--- src/rtl/fetch_address_unit_if.sv ---
// Fetch-unit bus bundle: instruction-memory req/ack port and decode valid/ready port.
// master = fetch_address_unit side, slave = memory/decode side.
interface fetch_address_unit_if;
    logic        memReq;
    logic [23:0] memAdr;
    logic        memAck;
    logic [23:0] memData;
    logic        instrValid;
    logic        instrReady;
    logic [23:0] instrData;
    logic [23:0] instrAdr;

    modport master (
        output memReq, memAdr, instrValid, instrData, instrAdr,
        input  memAck, memData, instrReady
    );

    modport slave (
        input  memReq, memAdr, instrValid, instrData, instrAdr,
        output memAck, memData, instrReady
    );
endinterface

--- src/rtl/fetch_address_unit.sv ---
// CPU24 PC / instruction-fetch sequencer with branch redirect, stall and wrap detection.
// Optional macro FETCH_WRAP_TRAP_EN: a wrapping fetch parks the unit in HALT until redirect.
module Incrementer (
    input  logic [23:0] a,
    output logic [23:0] s,
    output logic        outC
);
    assign {outC, s} = {1'b0, a} + 25'd1;
endmodule

module fetch_address_unit #(
    parameter logic [23:0] RESET_ADR = 24'h000000
) (
    input  logic                clk,
    input  logic                rst,
    input  logic                start,
    input  logic                stall,
    input  logic                redirect,
    input  logic [0:23]         redirectAdr,
    output logic                wrapFlag,
    fetch_address_unit_if.master bus
);

`ifdef FETCH_WRAP_TRAP_EN
    typedef enum logic [1:0] {IDLE, FETCH, DELIVER, HALT} state_t;
`else
    typedef enum logic [1:0] {IDLE, FETCH, DELIVER} state_t;
`endif

    state_t      state, state_next;
    logic [23:0] pc, pc_next;
    logic [23:0] pc_inc;
    logic        carry;
    logic        mem_req, mem_req_next;
    logic        instr_valid, instr_valid_next;
    logic [23:0] instr_data, instr_data_next;
    logic [23:0] instr_adr, instr_adr_next;
    logic        wrap_flag, wrap_flag_next;
    logic        fire;
`ifdef FETCH_WRAP_TRAP_EN
    logic        trap_pending, trap_pending_next;
`endif

    Incrementer u_inc (
        .a    (pc),
        .s    (pc_inc),
        .outC (carry)
    );

    assign fire           = (state == FETCH) && mem_req && bus.memAck;
    assign bus.memReq     = mem_req;
    assign bus.memAdr     = pc;
    assign bus.instrValid = instr_valid;
    assign bus.instrData  = instr_data;
    assign bus.instrAdr   = instr_adr;
    assign wrapFlag       = wrap_flag;

    always_ff @(posedge clk) begin
        if (rst) begin
            state       <= IDLE;
            pc          <= RESET_ADR;
            mem_req     <= 1'b0;
            instr_valid <= 1'b0;
            instr_data  <= 24'h000000;
            instr_adr   <= 24'h000000;
            wrap_flag   <= 1'b0;
`ifdef FETCH_WRAP_TRAP_EN
            trap_pending <= 1'b0;
`endif
        end else begin
            state       <= state_next;
            pc          <= pc_next;
            mem_req     <= mem_req_next;
            instr_valid <= instr_valid_next;
            instr_data  <= instr_data_next;
            instr_adr   <= instr_adr_next;
            wrap_flag   <= wrap_flag_next;
`ifdef FETCH_WRAP_TRAP_EN
            trap_pending <= trap_pending_next;
`endif
        end
    end

    always_comb begin
        state_next       = state;
        pc_next          = pc;
        instr_valid_next = instr_valid;
        instr_data_next  = instr_data;
        instr_adr_next   = instr_adr;
        wrap_flag_next   = wrap_flag;
`ifdef FETCH_WRAP_TRAP_EN
        trap_pending_next = trap_pending;
`endif

        case (state)
            IDLE: begin
                if (redirect) begin
                    pc_next = redirectAdr;
                end
                if (start) begin
                    state_next = FETCH;
                end
            end
            FETCH: begin
                if (fire) begin
                    instr_data_next  = bus.memData;
                    instr_adr_next   = pc;
                    instr_valid_next = 1'b1;
                    pc_next          = pc_inc;
                    state_next       = DELIVER;
                    if (carry) begin
                        wrap_flag_next = 1'b1;
                    end
`ifdef FETCH_WRAP_TRAP_EN
                    trap_pending_next = carry;
`endif
                end
            end
            DELIVER: begin
                if (instr_valid && bus.instrReady) begin
                    instr_valid_next = 1'b0;
                    state_next       = FETCH;
`ifdef FETCH_WRAP_TRAP_EN
                    if (trap_pending) begin
                        state_next = HALT;
                    end
                    trap_pending_next = 1'b0;
`endif
                end
            end
`ifdef FETCH_WRAP_TRAP_EN
            HALT: begin
                instr_valid_next = 1'b0;
            end
`endif
            default: begin
                state_next = IDLE;
            end
        endcase

        // Redirect outranks any capture this cycle: restore everything a memAck would have touched.
        if (redirect && (state != IDLE)) begin
            pc_next          = redirectAdr;
            instr_valid_next = 1'b0;
            instr_data_next  = instr_data;
            instr_adr_next   = instr_adr;
            wrap_flag_next   = wrap_flag;
            state_next       = FETCH;
`ifdef FETCH_WRAP_TRAP_EN
            trap_pending_next = 1'b0;
`endif
        end

        mem_req_next = (state_next == FETCH) && !stall;
    end

endmodule
--- src/flat_wrapper.sv ---
// flat-port wrapper written by rule: the top's interface ports become plain ports
module fetch_address_unit_flat 
#(
    parameter logic [23:0] RESET_ADR = 24'h000000
)
  (clk, rst, start, stall, redirect, redirectAdr, wrapFlag, bus_memReq, bus_memAdr, bus_instrValid, bus_instrData, bus_instrAdr, bus_memAck, bus_memData, bus_instrReady);
  fetch_address_unit_if bus_i ();
  input  logic clk;
  input  logic rst;
  input  logic start;
  input  logic stall;
  input  logic redirect;
  input  logic [0:23] redirectAdr;
  output logic wrapFlag;
  output wire logic [$bits(bus_i.memReq)-1:0] bus_memReq;
  output wire logic [$bits(bus_i.memAdr)-1:0] bus_memAdr;
  output wire logic [$bits(bus_i.instrValid)-1:0] bus_instrValid;
  output wire logic [$bits(bus_i.instrData)-1:0] bus_instrData;
  output wire logic [$bits(bus_i.instrAdr)-1:0] bus_instrAdr;
  input wire logic [$bits(bus_i.memAck)-1:0] bus_memAck;
  input wire logic [$bits(bus_i.memData)-1:0] bus_memData;
  input wire logic [$bits(bus_i.instrReady)-1:0] bus_instrReady;
  assign bus_memReq = bus_i.memReq;
  assign bus_memAdr = bus_i.memAdr;
  assign bus_instrValid = bus_i.instrValid;
  assign bus_instrData = bus_i.instrData;
  assign bus_instrAdr = bus_i.instrAdr;
  assign bus_i.memAck = bus_memAck;
  assign bus_i.memData = bus_memData;
  assign bus_i.instrReady = bus_instrReady;
  fetch_address_unit #(.RESET_ADR(RESET_ADR)) u_core (.clk(clk), .rst(rst), .start(start), .stall(stall), .redirect(redirect), .redirectAdr(redirectAdr), .wrapFlag(wrapFlag), .bus(bus_i));
endmodule
--- config.mk ---
export PLATFORM = asap7
export DESIGN_NAME = fetch_address_unit_flat
export DESIGN_NICKNAME = d
export VERILOG_FILES = /design/src/rtl/fetch_address_unit_if.sv /design/src/rtl/fetch_address_unit.sv /design/src/flat_wrapper.sv
export SDC_FILE = /design/constraint.sdc
export NUM_CORES = 1
export LEC_CHECK = 0
export BUFFER_PORTS_ARGS = -buffer_cell BUFx3_ASAP7_75t_R
export CAP_MARGIN = 40
export CORE_MARGIN = 1.5
export CORE_UTILIZATION = 50
export CORNER = WC
export CTS_CLUSTER_DIAMETER = 30
export CTS_CLUSTER_SIZE = 10
export DETAILED_ROUTE_END_ITERATION = 16
export GPL_TIMING_DRIVEN = 1
export HOLD_SLACK_MARGIN = 2.0
export PLACE_DENSITY_LB_ADDON = 0.05
export SYNTH_ARGS = -nofsm -noshare
export SYNTH_HDL_FRONTEND = slang
export SYNTH_SLANG_ARGS = --single-unit
--- constraint.sdc ---
# times in ps, capacitances in fF
create_clock -name clk -period 620 [get_ports clk]
set_input_delay 124 -clock clk [delete_from_list [all_inputs] [get_ports clk]]
set_output_delay 124 -clock clk [all_outputs]
set_load 5 [all_outputs]
**Yosys cells after proc, flatten, opt, wreduce, memory -nomap -nowiden**

Index checks and enable logic that the tools add are counted.

- Flip-flop bits (word level): 77
- Bits of input ports: 55
- Output and inout bits: 75
- Logic and storage cells: 43

- Add/subtract/negate cells: 1
- Equal/unequal tests: 7
- Muxes and demuxes: 12
- Bitwise logic cells: 1
- Reduce and logical (&&, ||, !) cells: 15

Operators by type and width:

| operator | count |
|---|---|
| 24-bit 2-to-1 mux | 3 |
| 24-bit one-hot mux with 2 select lines | 1 |
| 24-bit by 1-bit adder with 25-bit output (second input constant) | 1 |
| 3-bit AND reduction | 3 |
| 2-bit 2-to-1 mux | 4 |
| 3-bit by 2-bit != test with 1-bit output (second input constant) | 2 |
| 2-bit one-hot mux with 3 select lines | 1 |
| 1-bit logical AND | 5 |
| 2-bit by 1-bit equality test with 1-bit output (second input constant) | 2 |
| 2-bit by 1-bit != test with 1-bit output (second input constant) | 2 |
| 4-bit AND reduction | 1 |
| 2-bit nonzero test | 2 |
| 3-bit nonzero test | 1 |
| 2-bit equality test (second input constant) | 1 |
| 2-bit zero test | 1 |
| 1-bit 2-to-1 mux | 2 |
| 1-bit one-hot mux with 2 select lines | 1 |
| 2-bit OR reduction | 1 |
| 1-bit zero test | 1 |
| 1-bit NOT | 1 |

**Depth between registers and ports, before layout**

Gate-level depths: netlist of the first run.

- Depth after elaboration: 8
- Gate-level depth with buffers: 8
- Mapped depth without buffers: 5

**Cells and area by module**

A second synthesis of the first run with hierarchy kept.

- Cells, all modules: 535
- Area total of the unflattened synthesis: 64.516 sq um

By module, submodules not included:

| module | instances | cells an instance | area an instance (sq um) | seq. area each (sq um) |
|---|---|---|---|---|
| fetch_address_unit | 1 | 478 | 57.095 | 22.453 |
| Incrementer | 1 | 57 | 7.421 | 0.000 |

**Worst setup path after synthesis of the first run**

OpenSTA, ideal clock, no wires.

- Kind: input -> register
- From: input port redirect
- To: register u_core.pc[15], in the netlist u_core.bus.memAdr[15]
- Setup time: 27.3 ps
- Data arrival time: 443.7 ps
- Data required time: 592.7 ps
- Slack: 149.0 ps
- Stages: 8
- Buffers on the path: 4
- Cells stage by stage: BUFx2 > INVx1 > BUFx2 > AND3x1 > BUFx2 > AND3x1 > OA211x2 > BUFx3

- Cells in the longest elaborated chain, start to end: 3
- Elaborated cells between the ends (all ways): 6
- Those cells by class: eq/ne: 2; mux: 1; reduce/logical: 3

RTL lines:

| element | RTL line | source |
|---|---|---|
| start, declared | flat_wrapper.sv:12 | `input logic redirect;` |
| 1-bit logical AND | fetch_address_unit.sv:142 | `if (redirect && (state != IDLE)) begin` |
| 3-bit by 2-bit != test with 1-bit output (no source line) or 3-bit nonzero test (tied branches) | n/a |  |
| 3-bit AND reduction (no source line) | n/a |  |
| end signal, assigned | fetch_address_unit.sv:72 | `pc <= pc_next;` |
| end, declared | fetch_address_unit.sv:31 | `logic [23:0] pc, pc_next;` |

Several ways; a longest one is shown, not always the timed one.
A chain may end at the register's enable or synchronous reset.

**Final worst setup path of the first run**

- From: register u_core.pc[0], in the netlist u_core.bus.memAdr[0]
- To: register u_core.pc[22], in the netlist u_core.bus.memAdr[22]

- Cells in the longest elaborated chain, start to end: 4

RTL lines:

| element | RTL line | source |
|---|---|---|
| 24-bit by 1-bit adder with 25-bit output | fetch_address_unit.sv:8 | `assign {outC, s} = {1'b0, a} + 25'd1;` |
| 24-bit 2-to-1 mux | fetch_address_unit.sv:105 | `if (fire) begin` |
| 24-bit one-hot mux with 2 select lines | fetch_address_unit.sv:95 | `case (state)` |
| 24-bit 2-to-1 mux | fetch_address_unit.sv:142 |  |

Every way passes these cells. The select of a mux whose other input is x is not followed.

==> results, run 1 <==
- For the finished layout, the period the worst path requires is 501 ps.
- The share of synthesized cell area in and, or, nand and nor gates is 21.1%.
- In the final layout, the multi-input gates occupy 27.2 um^2.
- In the final layout, flip-flops and latches occupy 22.5 um^2.
- The number of distinct library cells after synthesis is 38.
- The flow ran to the end, and the final reports show no timing, DRC or antenna violations.
- The CTS clock-pin slew for the worst setup and hold paths is 39 ps.
- The tool flagged a number of max-cap violations equal to 0.
- The first-pass iteration count of the detailed router is 4.
- The number of gates resized after cts is 0.
- The H-tree level count is 3.
- The routed length per instance is 2.09 um.
- In this run the standard cell core region covers 118 um^2.
- TritonCTS built the clock tree.
- Summing every instance area after synthesis gives 60.0 um^2.
- Sequential cells were found to cover 37.4% of the synthesized design area.
- After global routing the overflow that remains totals 0.
- The DRC violations left is 0.
- Summed over all cells, the static leakage comes to 1.01 uW.
- Setup slack on the worst reg-to-reg path comes out at 119 ps.
- The congestion estimate from routability-driven global placement came to 0.574.
- The share of layout cells above drive strength 1 is 48.1%.
- The global routing usage summed across all routing layers is 8.50%.
- In this run the tightest slew margin relative to its limit is 39.6%.
- The total count of hold-check failures in the final report is 0.
- In this run the critical register-to-register path is captured at u_core.bus.memAdr[22].
- The count of final max-slew check failures is 0.
- Fill cells in the final layout number 693.
- The die is 14.0 um wide.
- The number of antenna cells inserted is 0.
- The number of global-route vias before repair is 4,252.
- The die span in y is 14.0 um.
- The routed wire length on M3 is 597 um.
- The clock reaches the later pin of the worst-skew pair after 94 ps.
- The synthesized area per cell is 0.118 um^2.
- For this run, asynchronously set or reset flops after synthesis account for 0%.
- In this run the worst path has a maximum fanout of 12.
- The main combinational cell family by area after synthesis is compound AO/OA/AOI/OAI gates.
- The category of the most critical setup path is reg -> reg.
- The synthesized netlist devotes 0.535% of its cell area to XOR and XNOR gates.
- The area enclosed by the die boundary is 195 um^2.
- The tightest min-delay check is of the in -> reg type.
- After Yosys synthesis, full adders, half adders and majority gates account for 0% of the synthesized area.
- The critical path required time is 711 ps.
- The top-level I/O count is 130.
- By area the synthesized netlist is led by DFFHQNx1 (37%), OA211x2 (11%), BUFx2 (10%).
- The remaining antenna violation count after routing is 0.
- Setup repair after global routing left no endpoint under its margin.
- The worst supply voltage drop on vdd is 2.01 mV.
- The achievable clock frequency is 2.00 GHz.
- The port buffer count is 129.
- The wire length after detailed routing is 1370 um.
- The destination of the worst hold path is u_core.bus.memReq.
- The length in cells of the worst reg-to-reg path is 5.
- The synthesized netlist devotes 23.8% of its cell area to compound gates.
- The vias per cell is 7.01.
- CTS saw 77 sinks.
- The area fraction of the dominant cell type after synthesis is 37.4%.
- The synthesized instance count is 509.
- At the end of the flow, the number of nets in the layout was 626.
- The slew at the pin with the worst max-slew slack is 193 ps.
- For this block, wires on M2 add up to 573 um.
- The clock tree root buffer cell is BUFx4.
- The worst register-to-register path begins at u_core.bus.memAdr[0].
- The count of synthesis-stage warnings from yosys is 1.
- The final period utilization is 80.8%.
- The largest total area in the synthesized netlist belongs to DFFHQNx1.
- Yosys instantiated no cell more often than BUFx2.
- The first global-routing pass estimated 2160 um of wire.
- The worst setup path is captured at a flip-flop.
- On the final layout, the worst clock skew is 5.98 ps.
- Setup violations remaining at the end of the flow were counted as 0.
- The dominant register cell in the synthesized netlist is DFFHQNx1.
- The startpoint identified for the worst hold timing path is stall.
- The total via count in the routed design is 4,601.
- The worst hold path passes through 3 cells.
- Relative to the synthesized area, the layout overhead comes to 17.3%.
- The post-synthesis register bit count is 77.
- For the final routed database, the setup TNS stands at 0 ps.
- The total setup buffers inserted after CTS is 0.
- The initial utilization of the core area, before any placement, comes to 50.9%.
- The hold buffer count at CTS is 0.
- Once detailed placement completed, the half-perimeter wirelength came to 1020 um.
- Dividing total power by cell area gives a power density of 3860 nW/um^2.
- The detailed router finished its first iteration with 88 violations.
- The routed length on M4 is 134 um.
- Counting instances in the post-synthesis netlist gives the leading cell types as BUFx2 (84), INVx1 (83), DFFHQNx1 (77).
- The design draws 272 uW.
- The pin count of the biggest net entering global routing is 31.
- The worst setup path is launched from a flip-flop.
- TritonCTS created 9 clock buffers.
- The buffer levels on the longest clock path is 2.
- Counting every net in the synthesized netlist gives 564.
- The cell row count is 40.
- Data on the critical path arrives at its endpoint at 592 ps.
==> sequential cells by signal, summed over array words and instances, names as in the netlist <==
signal and flops:
u_core.bus.instrData 24, u_core.bus.instrValid 1, u_core.state 2, u_core.bus.memAdr 24, u_core.bus.instrAdr 24, u_core.bus.memReq 1, u_core.wrapFlag 1
==> critical path, cell delays in order, from the launching register on <==
cell and delay [ps]:
DFFHQNx1 110, OR5x1 115, OR4x2 117, OR3x1 59, OA211x2 49, OR3x1 42
==> per-stage QoR <==
step	cell area [um^2]	std cells	utilization (%)	hold WS [ps]	setup slack, ps
2_1_floorplan	60.0	509	-	91.2	149
3_3_place_gp	67.8	640	57.5	98.6	115
3_5_place_dp	67.8	640	57.5	98.9	109
4_1_cts	70.3	656	59.7	50.7	126
5_1_grt	70.3	656	59.7	47.1	111
6_report	70.3	656	59.7	51.1	119
==> layout by cell type (no fill, tap or decap), drive strengths merged, types with 16 or more instances in the layout <==
master	n
OR2	31
OR3	22
AO21	16
OA21	17
OA211	59
INV	86
BUF	153
DFFHQN	77
NAND2	36
==> routing by layer <==
metal	track usage, %	vias to the layer above	part of all wire [%]
M2	19.9	2452	42
M1	-	1783	-
M6	0	0	0
M4	3.20	75	9.8
M7	0	-	0
M3	15.4	291	43
M5	3.30	0	4.9
==> layout make-up <==
type	instances	area share, %
clock buffers	14	3.42
flip-flops and latches	77	31.9
inverters	84	5.27
multi-input cells	260	38.7
well taps	80	3.32
clock inverters	2	0.207
repair buffers	139	17.2
==> worst max-delay path by stage <==
| stage | end | cells after the start | startpoint |
|---|---|---|---|
| floorplan | u_core.bus.memAdr[15] | 8 | redirect |
| global placement | u_core.bus.memAdr[18] | 6 | redirect |
| detailed placement | u_core.bus.memAdr[18] | 6 | redirect |
| CTS | u_core.bus.memAdr[22] | 5 | u_core.bus.memAdr[0] |
| global route | u_core.bus.memAdr[20] | 5 | u_core.bus.memAdr[0] |
| finish | u_core.bus.memAdr[22] | 5 | u_core.bus.memAdr[0] |
==> report_power, final <==
part	internal [uW]	total (uW)	switching (uW)	leakage [uW]
clock network	62.5	105	42.1	0.0495
logic	19.6	41.8	21.5	0.762
registers	120	125	4.56	0.201
total	202	272	68.2	1.01
==> logic make-up after synthesis <==
| group | count (synthesis) |
|---|---|
| AOI/OAI and AO/OA | 123 |
| DFF | 77 |
| and+or+nand+nor | 135 |
| buffers and inverters | 172 |
| xor gates and xnor gates | 2 |
No activity file was read; power rests on OpenSTA's default activity.
==> run 2, diff against run 1 <==
Settings changed: CORE_UTILIZATION 50 to 49.
Clock period 620 ps to 430 ps, I/O delays scaled along.
==> run 2 against run 1 <==
Net effect: sequential share of layout area down 1.2 points; setup slack worse by 120 ps; critical path type unchanged; critical endpoint is now u_core.bus.memAdr[15]; via count up 1.3%; die area up 1.6%; largest power group unchanged.
==> results, run 2 (synthesis results as in run 1) <==
- The pin count of the biggest net entering global routing is 23 (was 31).
- The top-level I/O count came to 130 (unchanged).
- The length in cells of the worst reg-to-reg path is 7 (was 5).
- The total CTS buffers is 9 (unchanged).
- The share of layout cells above drive strength 1 was 51.9% (was 48.1%).
- The total count of hold-check failures in the final report is 0 (unchanged).
- The kind of launch point of the worst setup path is a flip-flop (unchanged).
- The TritonCTS clock tree was built (unchanged).
- The static leakage was 1.07 uW (was 1.01 uW).
- The area enclosed by the die boundary is 198 um^2 (was 195 um^2).
- The cell row count is 40 (unchanged).
- The CTS clock-pin slew for the worst setup and hold paths came to 35 ps (was 39 ps).
- The H-tree level count came to 3 (unchanged).
- The endpoint type of the worst setup path is a flip-flop (unchanged).
- The net switching power is 92.3 uW (was 68.2 uW).
- Leading cell types in the layout, fill and taps excluded: BUFx3 (134), INVx1 (81), DFFHQNx1 (77) (was BUFx3 (130), INVx1 (82), DFFHQNx1 (77)).
- The die span in y was 14.1 um (was 14.0 um).
- The max capacitance violation total is 0 (unchanged).
- The wire length after detailed routing was 1390 um (was 1370 um).
- The residual overflow from global routing is 0 (unchanged).
- The post-route cell area came to 73.1 um^2 (was 70.3 um^2).
- The arrival time at the worst endpoint is 505 ps (was 592 ps).
- The critical path required time is 507 ps (was 711 ps).
- The latest clock arrival within the worst-skew pair is 93 ps (was 94 ps).
- Setup repair after global routing missed its margin: yes (was no).
- The number of cells on the worst hold path is 3 (unchanged).
- The number of setup violations in the final report is 0 (unchanged).
- The final period utilization is 99.5% (was 80.8%).
- The combinational share of power was 19.2% (was 15.4%).
- The area growth from synthesis to final layout is 21.8% (was 17.3%).
- The worst max-slew margin expressed relative to the limit is 59.1% (was 39.6%).
- The number of antenna cells inserted is 0 (unchanged).
- The port buffer count is 129 (unchanged).
- The switching power share of the total is 26.4% (was 25.1%).
- The first-pass GRT wire length is 2160 um (about the same).
- The first-pass iteration count of the detailed router is 4 (unchanged).
- The hold path startpoint is stall (unchanged).
- The global routing usage summed across all routing layers was 8.48% (was 8.50%).
- The launch point of the worst reg-to-reg path is u_core.bus.memAdr[4] (was u_core.bus.memAdr[0]).
- The clock tree root buffer cell is BUFx4 (unchanged).
- The vias per cell came to 6.67 (was 7.01).
- The post-layout worst setup margin is 2.18 ps (was 119 ps).
- The clock period minus final worst setup slack was 428 ps (was 501 ps).
- The count of filler cells inserted in the layout is 681 (was 693).
- The setup slack of the worst register-to-register path is 2 ps (was 119 ps).
- The class of the tightest hold or removal check is in -> reg (unchanged).
- The die boundary width was 14.1 um (was 14.0 um).
- The worst supply voltage drop on vdd is 3.61 mV (was 2.01 mV).
- The final weighted congestion in routability-driven placement is 0.568 (was 0.574).
- The DRC violations left is 0 (unchanged).
- The detailed router's first-iteration violation count is 91 (was 88).
- The clock network fraction of total power is 29.9% (was 38.6%).
- The clock tree skew after final layout is 6.51 ps (was 5.98 ps).
- The achievable clock frequency was 2.34 GHz (was 2.00 GHz).
- The capture point of the worst reg-to-reg path is u_core.bus.memAdr[15] (was u_core.bus.memAdr[22]).
- The largest fanout of any net on the critical path is 6 (was 12).
- The power per standard cell area came to 4780 nW/um^2 (was 3860 nW/um^2).
- Outcome: completed (unchanged).
- The worst-case setup slack after placement came to 1.89 ps (was 109 ps).
- The buffer levels on the longest clock path is 2 (unchanged).
- The sink count of the clock tree is 77 (unchanged).
- The category of the most critical setup path is reg -> reg (unchanged).
- The hold buffer count at CTS is 0 (unchanged).
- The count of final max-slew check failures is 0 (unchanged).
- The core area is 119 um^2 (was 118 um^2).
- The most common cell after layout, fill and taps aside is BUFx3 (unchanged).
- The part of the total power dissipated in sequential elements was 50.9% (was 46.0%).
- The total via count in the routed design is 4,662 (was 4,601).
- The number of global-route vias before repair is 4,349 (was 4,252).
- The remaining antenna violation count after routing was 0 (unchanged).
- The effective utilization at floorplan is 50.4% (was 50.9%).
- The cell-internal power is 256 uW (was 202 uW).
- The half-perimeter wire length of the detailed placement result is 1080 um (was 1020 um).
- The final core area utilization came to 61.4% (was 59.7%).
- The slew at the pin with the worst max-slew slack was 131 ps (was 193 ps).
- The standard cell area after detailed placement is 70.9 um^2 (was 67.8 um^2).
- The routed length per instance was 1.99 um (was 2.09 um).
- The destination of the worst hold path was u_core.bus.memReq (unchanged).
- The final net count is 670 (was 626).
==> run 2: area by class of cell <==
class,count,area [um^2],share of cell area [%]
tap,80,2.33,3.19
clock buffer,15,1.62,2.22
timing repair buffer,183,15.7,21.5
inverter,84,3.72,5.09
sequential,77,22.5,30.7
multi-input combinational,260,27.2,37.2
==> run 2: per-stage QoR <==
step	hold slack, ps	instances	setup TNS, ps	total power, uW
floorplan	91.2	509	-142	228
detailed placement	100	678	0	251
global route	8.23	699	-18.1	360
finish	15.4	699	0	349
global placement	98.9	678	0	251
CTS	12.3	694	-2.49	352
==> run 2: timing repair <==
action / CTS / global route
gates resized for setup: 0 / 2
setup endpoints to repair: 2 / 6
setup buffers: 1 / 5
pin swaps: 1 / 6
hold endpoints to repair: 0 / 0
==> run 2: power groups by stage <==
stage               registers (uW)  logic (uW)  clock network, uW
floorplan                      185        42.9                  0
global placement               184        66.3                  0
detailed placement             184        66.7                  0
CTS                            178        66.9                107
global route                   178        70.1                112
finish                         178        67.0                104
==> run 2: worst max path at each step <==
stage                     startpoint                    end  cells past startpoint
3_5_place_dp    u_core.bus.memAdr[4]  u_core.bus.memAdr[22]                      5
4_1_cts         u_core.bus.memAdr[4]  u_core.bus.memAdr[20]                      5
6_report        u_core.bus.memAdr[4]  u_core.bus.memAdr[15]                      7
3_3_place_gp    u_core.bus.memAdr[4]  u_core.bus.memAdr[22]                      5
5_1_grt        u_core.bus.memAdr[11]  u_core.bus.memAdr[15]                      7
2_1_floorplan   u_core.bus.memAdr[2]  u_core.bus.memAdr[20]                      7
==> run 2: per-layer routing <==
metal / part of all wire (%) / track usage, % / wire (um)
M3: 44 / 15.4 / 606
M7: 0 / 0 / 0
M4: 11 / 3.21 / 152
M5: 5.8 / 3.85 / 80
M2: 40 / 19.3 / 551
M6: 0 / 0 / 0
==> run 2: worst max-delay path, stage by stage, from the launching register on <==
cell	delay (ps)
DFFHQNx1	83
OR5x1	91
OR4x2	79
BUFx6f	34
BUFx3	28
OAI21x1	18
AND3x1	40
OA211x2	38
==> run 3, diff against run 2 <==
Settings changed: ABC_AREA set to 1, ABC_CLOCK_PERIOD_IN_PS set to 430.
==> run 3 against run 2 <==
Net effect: worst hold slack gained 1.4 ps; sequential cell count is the same; global-route usage is 0.16 points higher; area after synthesis is essentially flat; combinational power is 2% higher; sequential power barely moved; final cell count up 1.3%; clock skew shrank 0.45 ps; sequential share of layout area shrank 0.72 points; die area barely moved; non-clock buffer count is 37 lower; critical path depth is 1 higher; critical path type unchanged; largest cell class unchanged.
==> results, run 3 <==
- The area growth from synthesis to final layout is 24.7% (was 21.8%).
- The post-synthesis register bit count is 77 (unchanged).
- The most common cell after layout, fill and taps aside is BUFx3 (unchanged).
- The worst supply voltage drop on vdd is 4.19 mV (was 3.61 mV).
- The total via count in the routed design is 4,571 (was 4,662).
- The number of setup violations in the final report came to 0 (unchanged).
- The cell with the largest stage delay on the worst path is DFFHQNx1 (was OR5x1).
- The hold buffer count at CTS is 0 (unchanged).
- The routed length per instance is 1.98 um (was 1.99 um).
- The total count of hold-check failures in the final report is 0 (unchanged).
- The vias per cell is 6.46 (was 6.67).
- The effective utilization at floorplan is 50.4% (about the same).
- The CTS clock-pin slew for the worst setup and hold paths is 36 ps (was 35 ps).
- The critical path required time is 499 ps (was 507 ps).
- The achievable clock frequency was 2.44 GHz (was 2.34 GHz).
- The slew at the pin with the worst max-slew slack came to 173 ps (was 131 ps).
- The number of global-route vias before repair is 4,487 (was 4,349).
- The total routed wire length on the M2 layer came to 584 um (was 551 um).
- The critical path's largest stage delay is 103 ps (was 91 ps).
- The count of synthesis-stage warnings from yosys is 1 (unchanged).
- Setup repair after global routing missed its margin: no (was yes).
- Top cells by area in the synthesized netlist: DFFHQNx1 (37%), OA21x2 (19%), NAND2x1 (6.3%) (was DFFHQNx1 (37%), OA211x2 (11%), BUFx2 (10%)).
- The routed wire length on M3 is 639 um (was 606 um).
- The sink count of the clock tree is 77 (unchanged).
- The category of the most critical setup path is reg -> reg (unchanged).
- The share of layout cells above drive strength 1 is 48.1% (was 51.9%).
- The H-tree level count came to 3 (unchanged).
- The dominant register cell in the synthesized netlist was DFFHQNx1 (unchanged).
- The global routing M4 resource utilization is 3.01% (was 3.21%).
- The TritonCTS clock tree is built (unchanged).
- The number of buffers and inverters on the critical path came to 0 (was 2).
- The class of the tightest hold or removal check is in -> reg (unchanged).
- The first-pass iteration count of the detailed router came to 3 (was 4).
- The remaining antenna violation count after routing is 0 (unchanged).
- The clock tree root buffer cell is BUFx4 (unchanged).
- The total CTS buffers is 9 (unchanged).
- The number of antenna cells inserted is 0 (unchanged).
- Leading cell types in the layout, fill and taps excluded: BUFx3 (129), OA21x2 (109), INVx1 (83) (was BUFx3 (134), INVx1 (81), DFFHQNx1 (77)).
- The max capacitance violation total came to 0 (unchanged).
- The kind of launch point of the worst setup path is a flip-flop (unchanged).
- The residual overflow from global routing is 0 (unchanged).
- The synthesized instance count is 493 (was 509).
- The number of distinct library cells after synthesis is 32 (was 38).
- The share of synthesized registers carrying an async set or reset is 0% (unchanged).
- The clock tree skew after final layout is 6.06 ps (was 6.51 ps).
- The M3 routing resource usage after global routing is 16.8% (was 15.4%).
- The pin count of the biggest net entering global routing is 33 (was 23).
- The standard cell area after detailed placement is 72.3 um^2 (was 70.9 um^2).
- The cell row count is 40 (unchanged).
- The DRC violations left was 0 (unchanged).
- Worst path cell trace: NOR2x2 -> NAND2x2 -> NOR2x1 -> NAND2x1 -> OAI21x1 -> NAND2x1 -> OAI21x1 -> AOI21x1 (was OR5x1 -> OR4x2 -> BUFx6f -> BUFx3 -> OAI21x1 -> AND3x1 -> OA211x2).
- Most common library cells after synthesis: OA21x2 (109), INVx1 (84), DFFHQNx1 (77) (was BUFx2 (84), INVx1 (83), DFFHQNx1 (77)).
- The buffer levels on the longest clock path is 2 (unchanged).
- The final weighted congestion in routability-driven placement came to 0.544 (was 0.568).
- The static leakage is 1.10 uW (was 1.07 uW).
- Outcome: completed (unchanged).
- The count of final max-slew check failures is 0 (unchanged).
- The cell area after technology mapping is 60.0 um^2 (about the same).
- The die boundary width was 14.1 um (about the same).
- The area enclosed by the die boundary is 198 um^2 (about the same).
- The global routing usage summed across all routing layers is 8.65% (was 8.48%).
- The top-level I/O count was 130 (unchanged).
- The routed length on M4 came to 119 um (was 152 um).
- The die span in y is 14.1 um (about the same).
- The arrival time at the worst endpoint is 480 ps (was 505 ps).
- The power per standard cell area is 5320 nW/um^2 (was 4780 nW/um^2).
- The accumulated negative setup slack is 0 ps (unchanged).
- The clock period minus final worst setup slack came to 410 ps (was 428 ps).
- The area fraction of the dominant cell type after synthesis is 37.4% (about the same).
- The synthesized area per cell was 0.122 um^2 (was 0.118 um^2).
- The first-pass GRT wire length is 2190 um (was 2160 um).
- The post-synthesis cell type with the largest combined area is DFFHQNx1 (unchanged).
- The global-route M2 utilization is 19.5% (was 19.3%).
- The leading cell type by number of instances after synthesis is OA21x2 (was BUFx2).
- The post-synthesis net count is 548 (was 564).
- The port buffer count was 129 (unchanged).
- The total setup buffers inserted after CTS is 0 (was 1).
- The detailed router's first-iteration violation count is 67 (was 91).
- The number of gates resized after cts is 0 (unchanged).
- The part of the Yosys area used for sequential elements is 37.4% (about the same).
- The cell type group with the largest total delay on the critical path is simple AND/OR/NAND/NOR gates (unchanged).
- The core area is 119 um^2 (unchanged).
- The largest fanout of any net on the critical path is 7 (was 6).
- The post-route cell area is 74.8 um^2 (was 73.1 um^2).
- The layer with the highest usage after global routing is M2 (unchanged).
- The half-perimeter wire length of the detailed placement result is 1070 um (was 1080 um).
- The worst max-slew margin expressed relative to the limit is 46.0% (was 59.1%).
- The final period utilization came to 95.5% (was 99.5%).
- The latest clock arrival within the worst-skew pair came to 94 ps (was 93 ps).
- The endpoint type of the worst setup path is a flip-flop (unchanged).
- The final net count is 678 (was 670).
- The wire length after detailed routing is 1400 um (was 1390 um).
## run 3: cell count changes after synthesis, sizes merged, moves of 10 or more
cell and change:
AND2 +10, AOI21 +11, BUF -61, NAND2 +10, NOR2 +31, OA21 +92, OA211 -56, OAI21 +17
OR2 -31, OR3 -18
## run 3: worst paths after layout
kind                              from                     to  slack, ps  cells after the start
setup / recovery  u_core.bus.memAdr[0]  u_core.bus.memAdr[18]         20                      8
hold / removal                   stall      u_core.bus.memReq         17                      3
setup reg to reg  u_core.bus.memAdr[0]  u_core.bus.memAdr[18]         20                      8
hold reg to reg        u_core.wrapFlag        u_core.wrapFlag         80                      1
## run 3: report_power, final
part | leakage (uW) | internal [uW] | switching (uW) | total, uW
Combinational | 0.846 | 30.5 | 37.1 | 68.5
Sequential | 0.201 | 173 | 5.27 | 179
Clock | 0.0495 | 90.2 | 60.8 | 151
## run 3: layout make-up
class	instances	area [um^2]
clock buffer	14	2.41
clock inverter	2	0.146
fill	723	44.2
inverter	89	4.02
multi-input combinational	300	30.7
sequential	77	22.5
tap	80	2.33
timing repair buffer	146	12.8
## run 3: cells by family after synthesis
| logic type | Yosys count | synth area share (%) |
|---|---|---|
| xor+xnor | 1 | 0.267 |
| flops | 77 | 37.4 |
| simple gates | 124 | 19.8 |
| compound gates | 175 | 31.0 |
| buf+inv | 116 | 11.5 |
## run 3: worst min-delay path, delay by kind of cell
kind | cells | cell delay [ps]
buffers and inverters | 2 | 26
and+or+nand+nor | 1 | 22
## run 3: layer usage
| metal | up-vias | part of all wire [%] |
|---|---|---|
| M4 | 68 | 8.5 |
| M6 | 0 | 0 |
| M7 | - | 0 |
| M1 | 1840 | - |
| M5 | 0 | 4.1 |
| M3 | 260 | 46 |
| M2 | 2403 | 42 |
## run 3: per-stage QoR
stage	hold WS [ps]	worst slack (ps)	power, uW	instances	utilization (%)
after global placement	79.2	24.0	254	692	60.7
final	16.8	19.6	398	708	62.9
after detailed placement	80.4	17.5	254	692	60.7
after global routing	10.2	0.525	408	708	62.9
after CTS	13.5	18.3	400	708	62.9
after floorplan	76.3	57.4	233	493	-
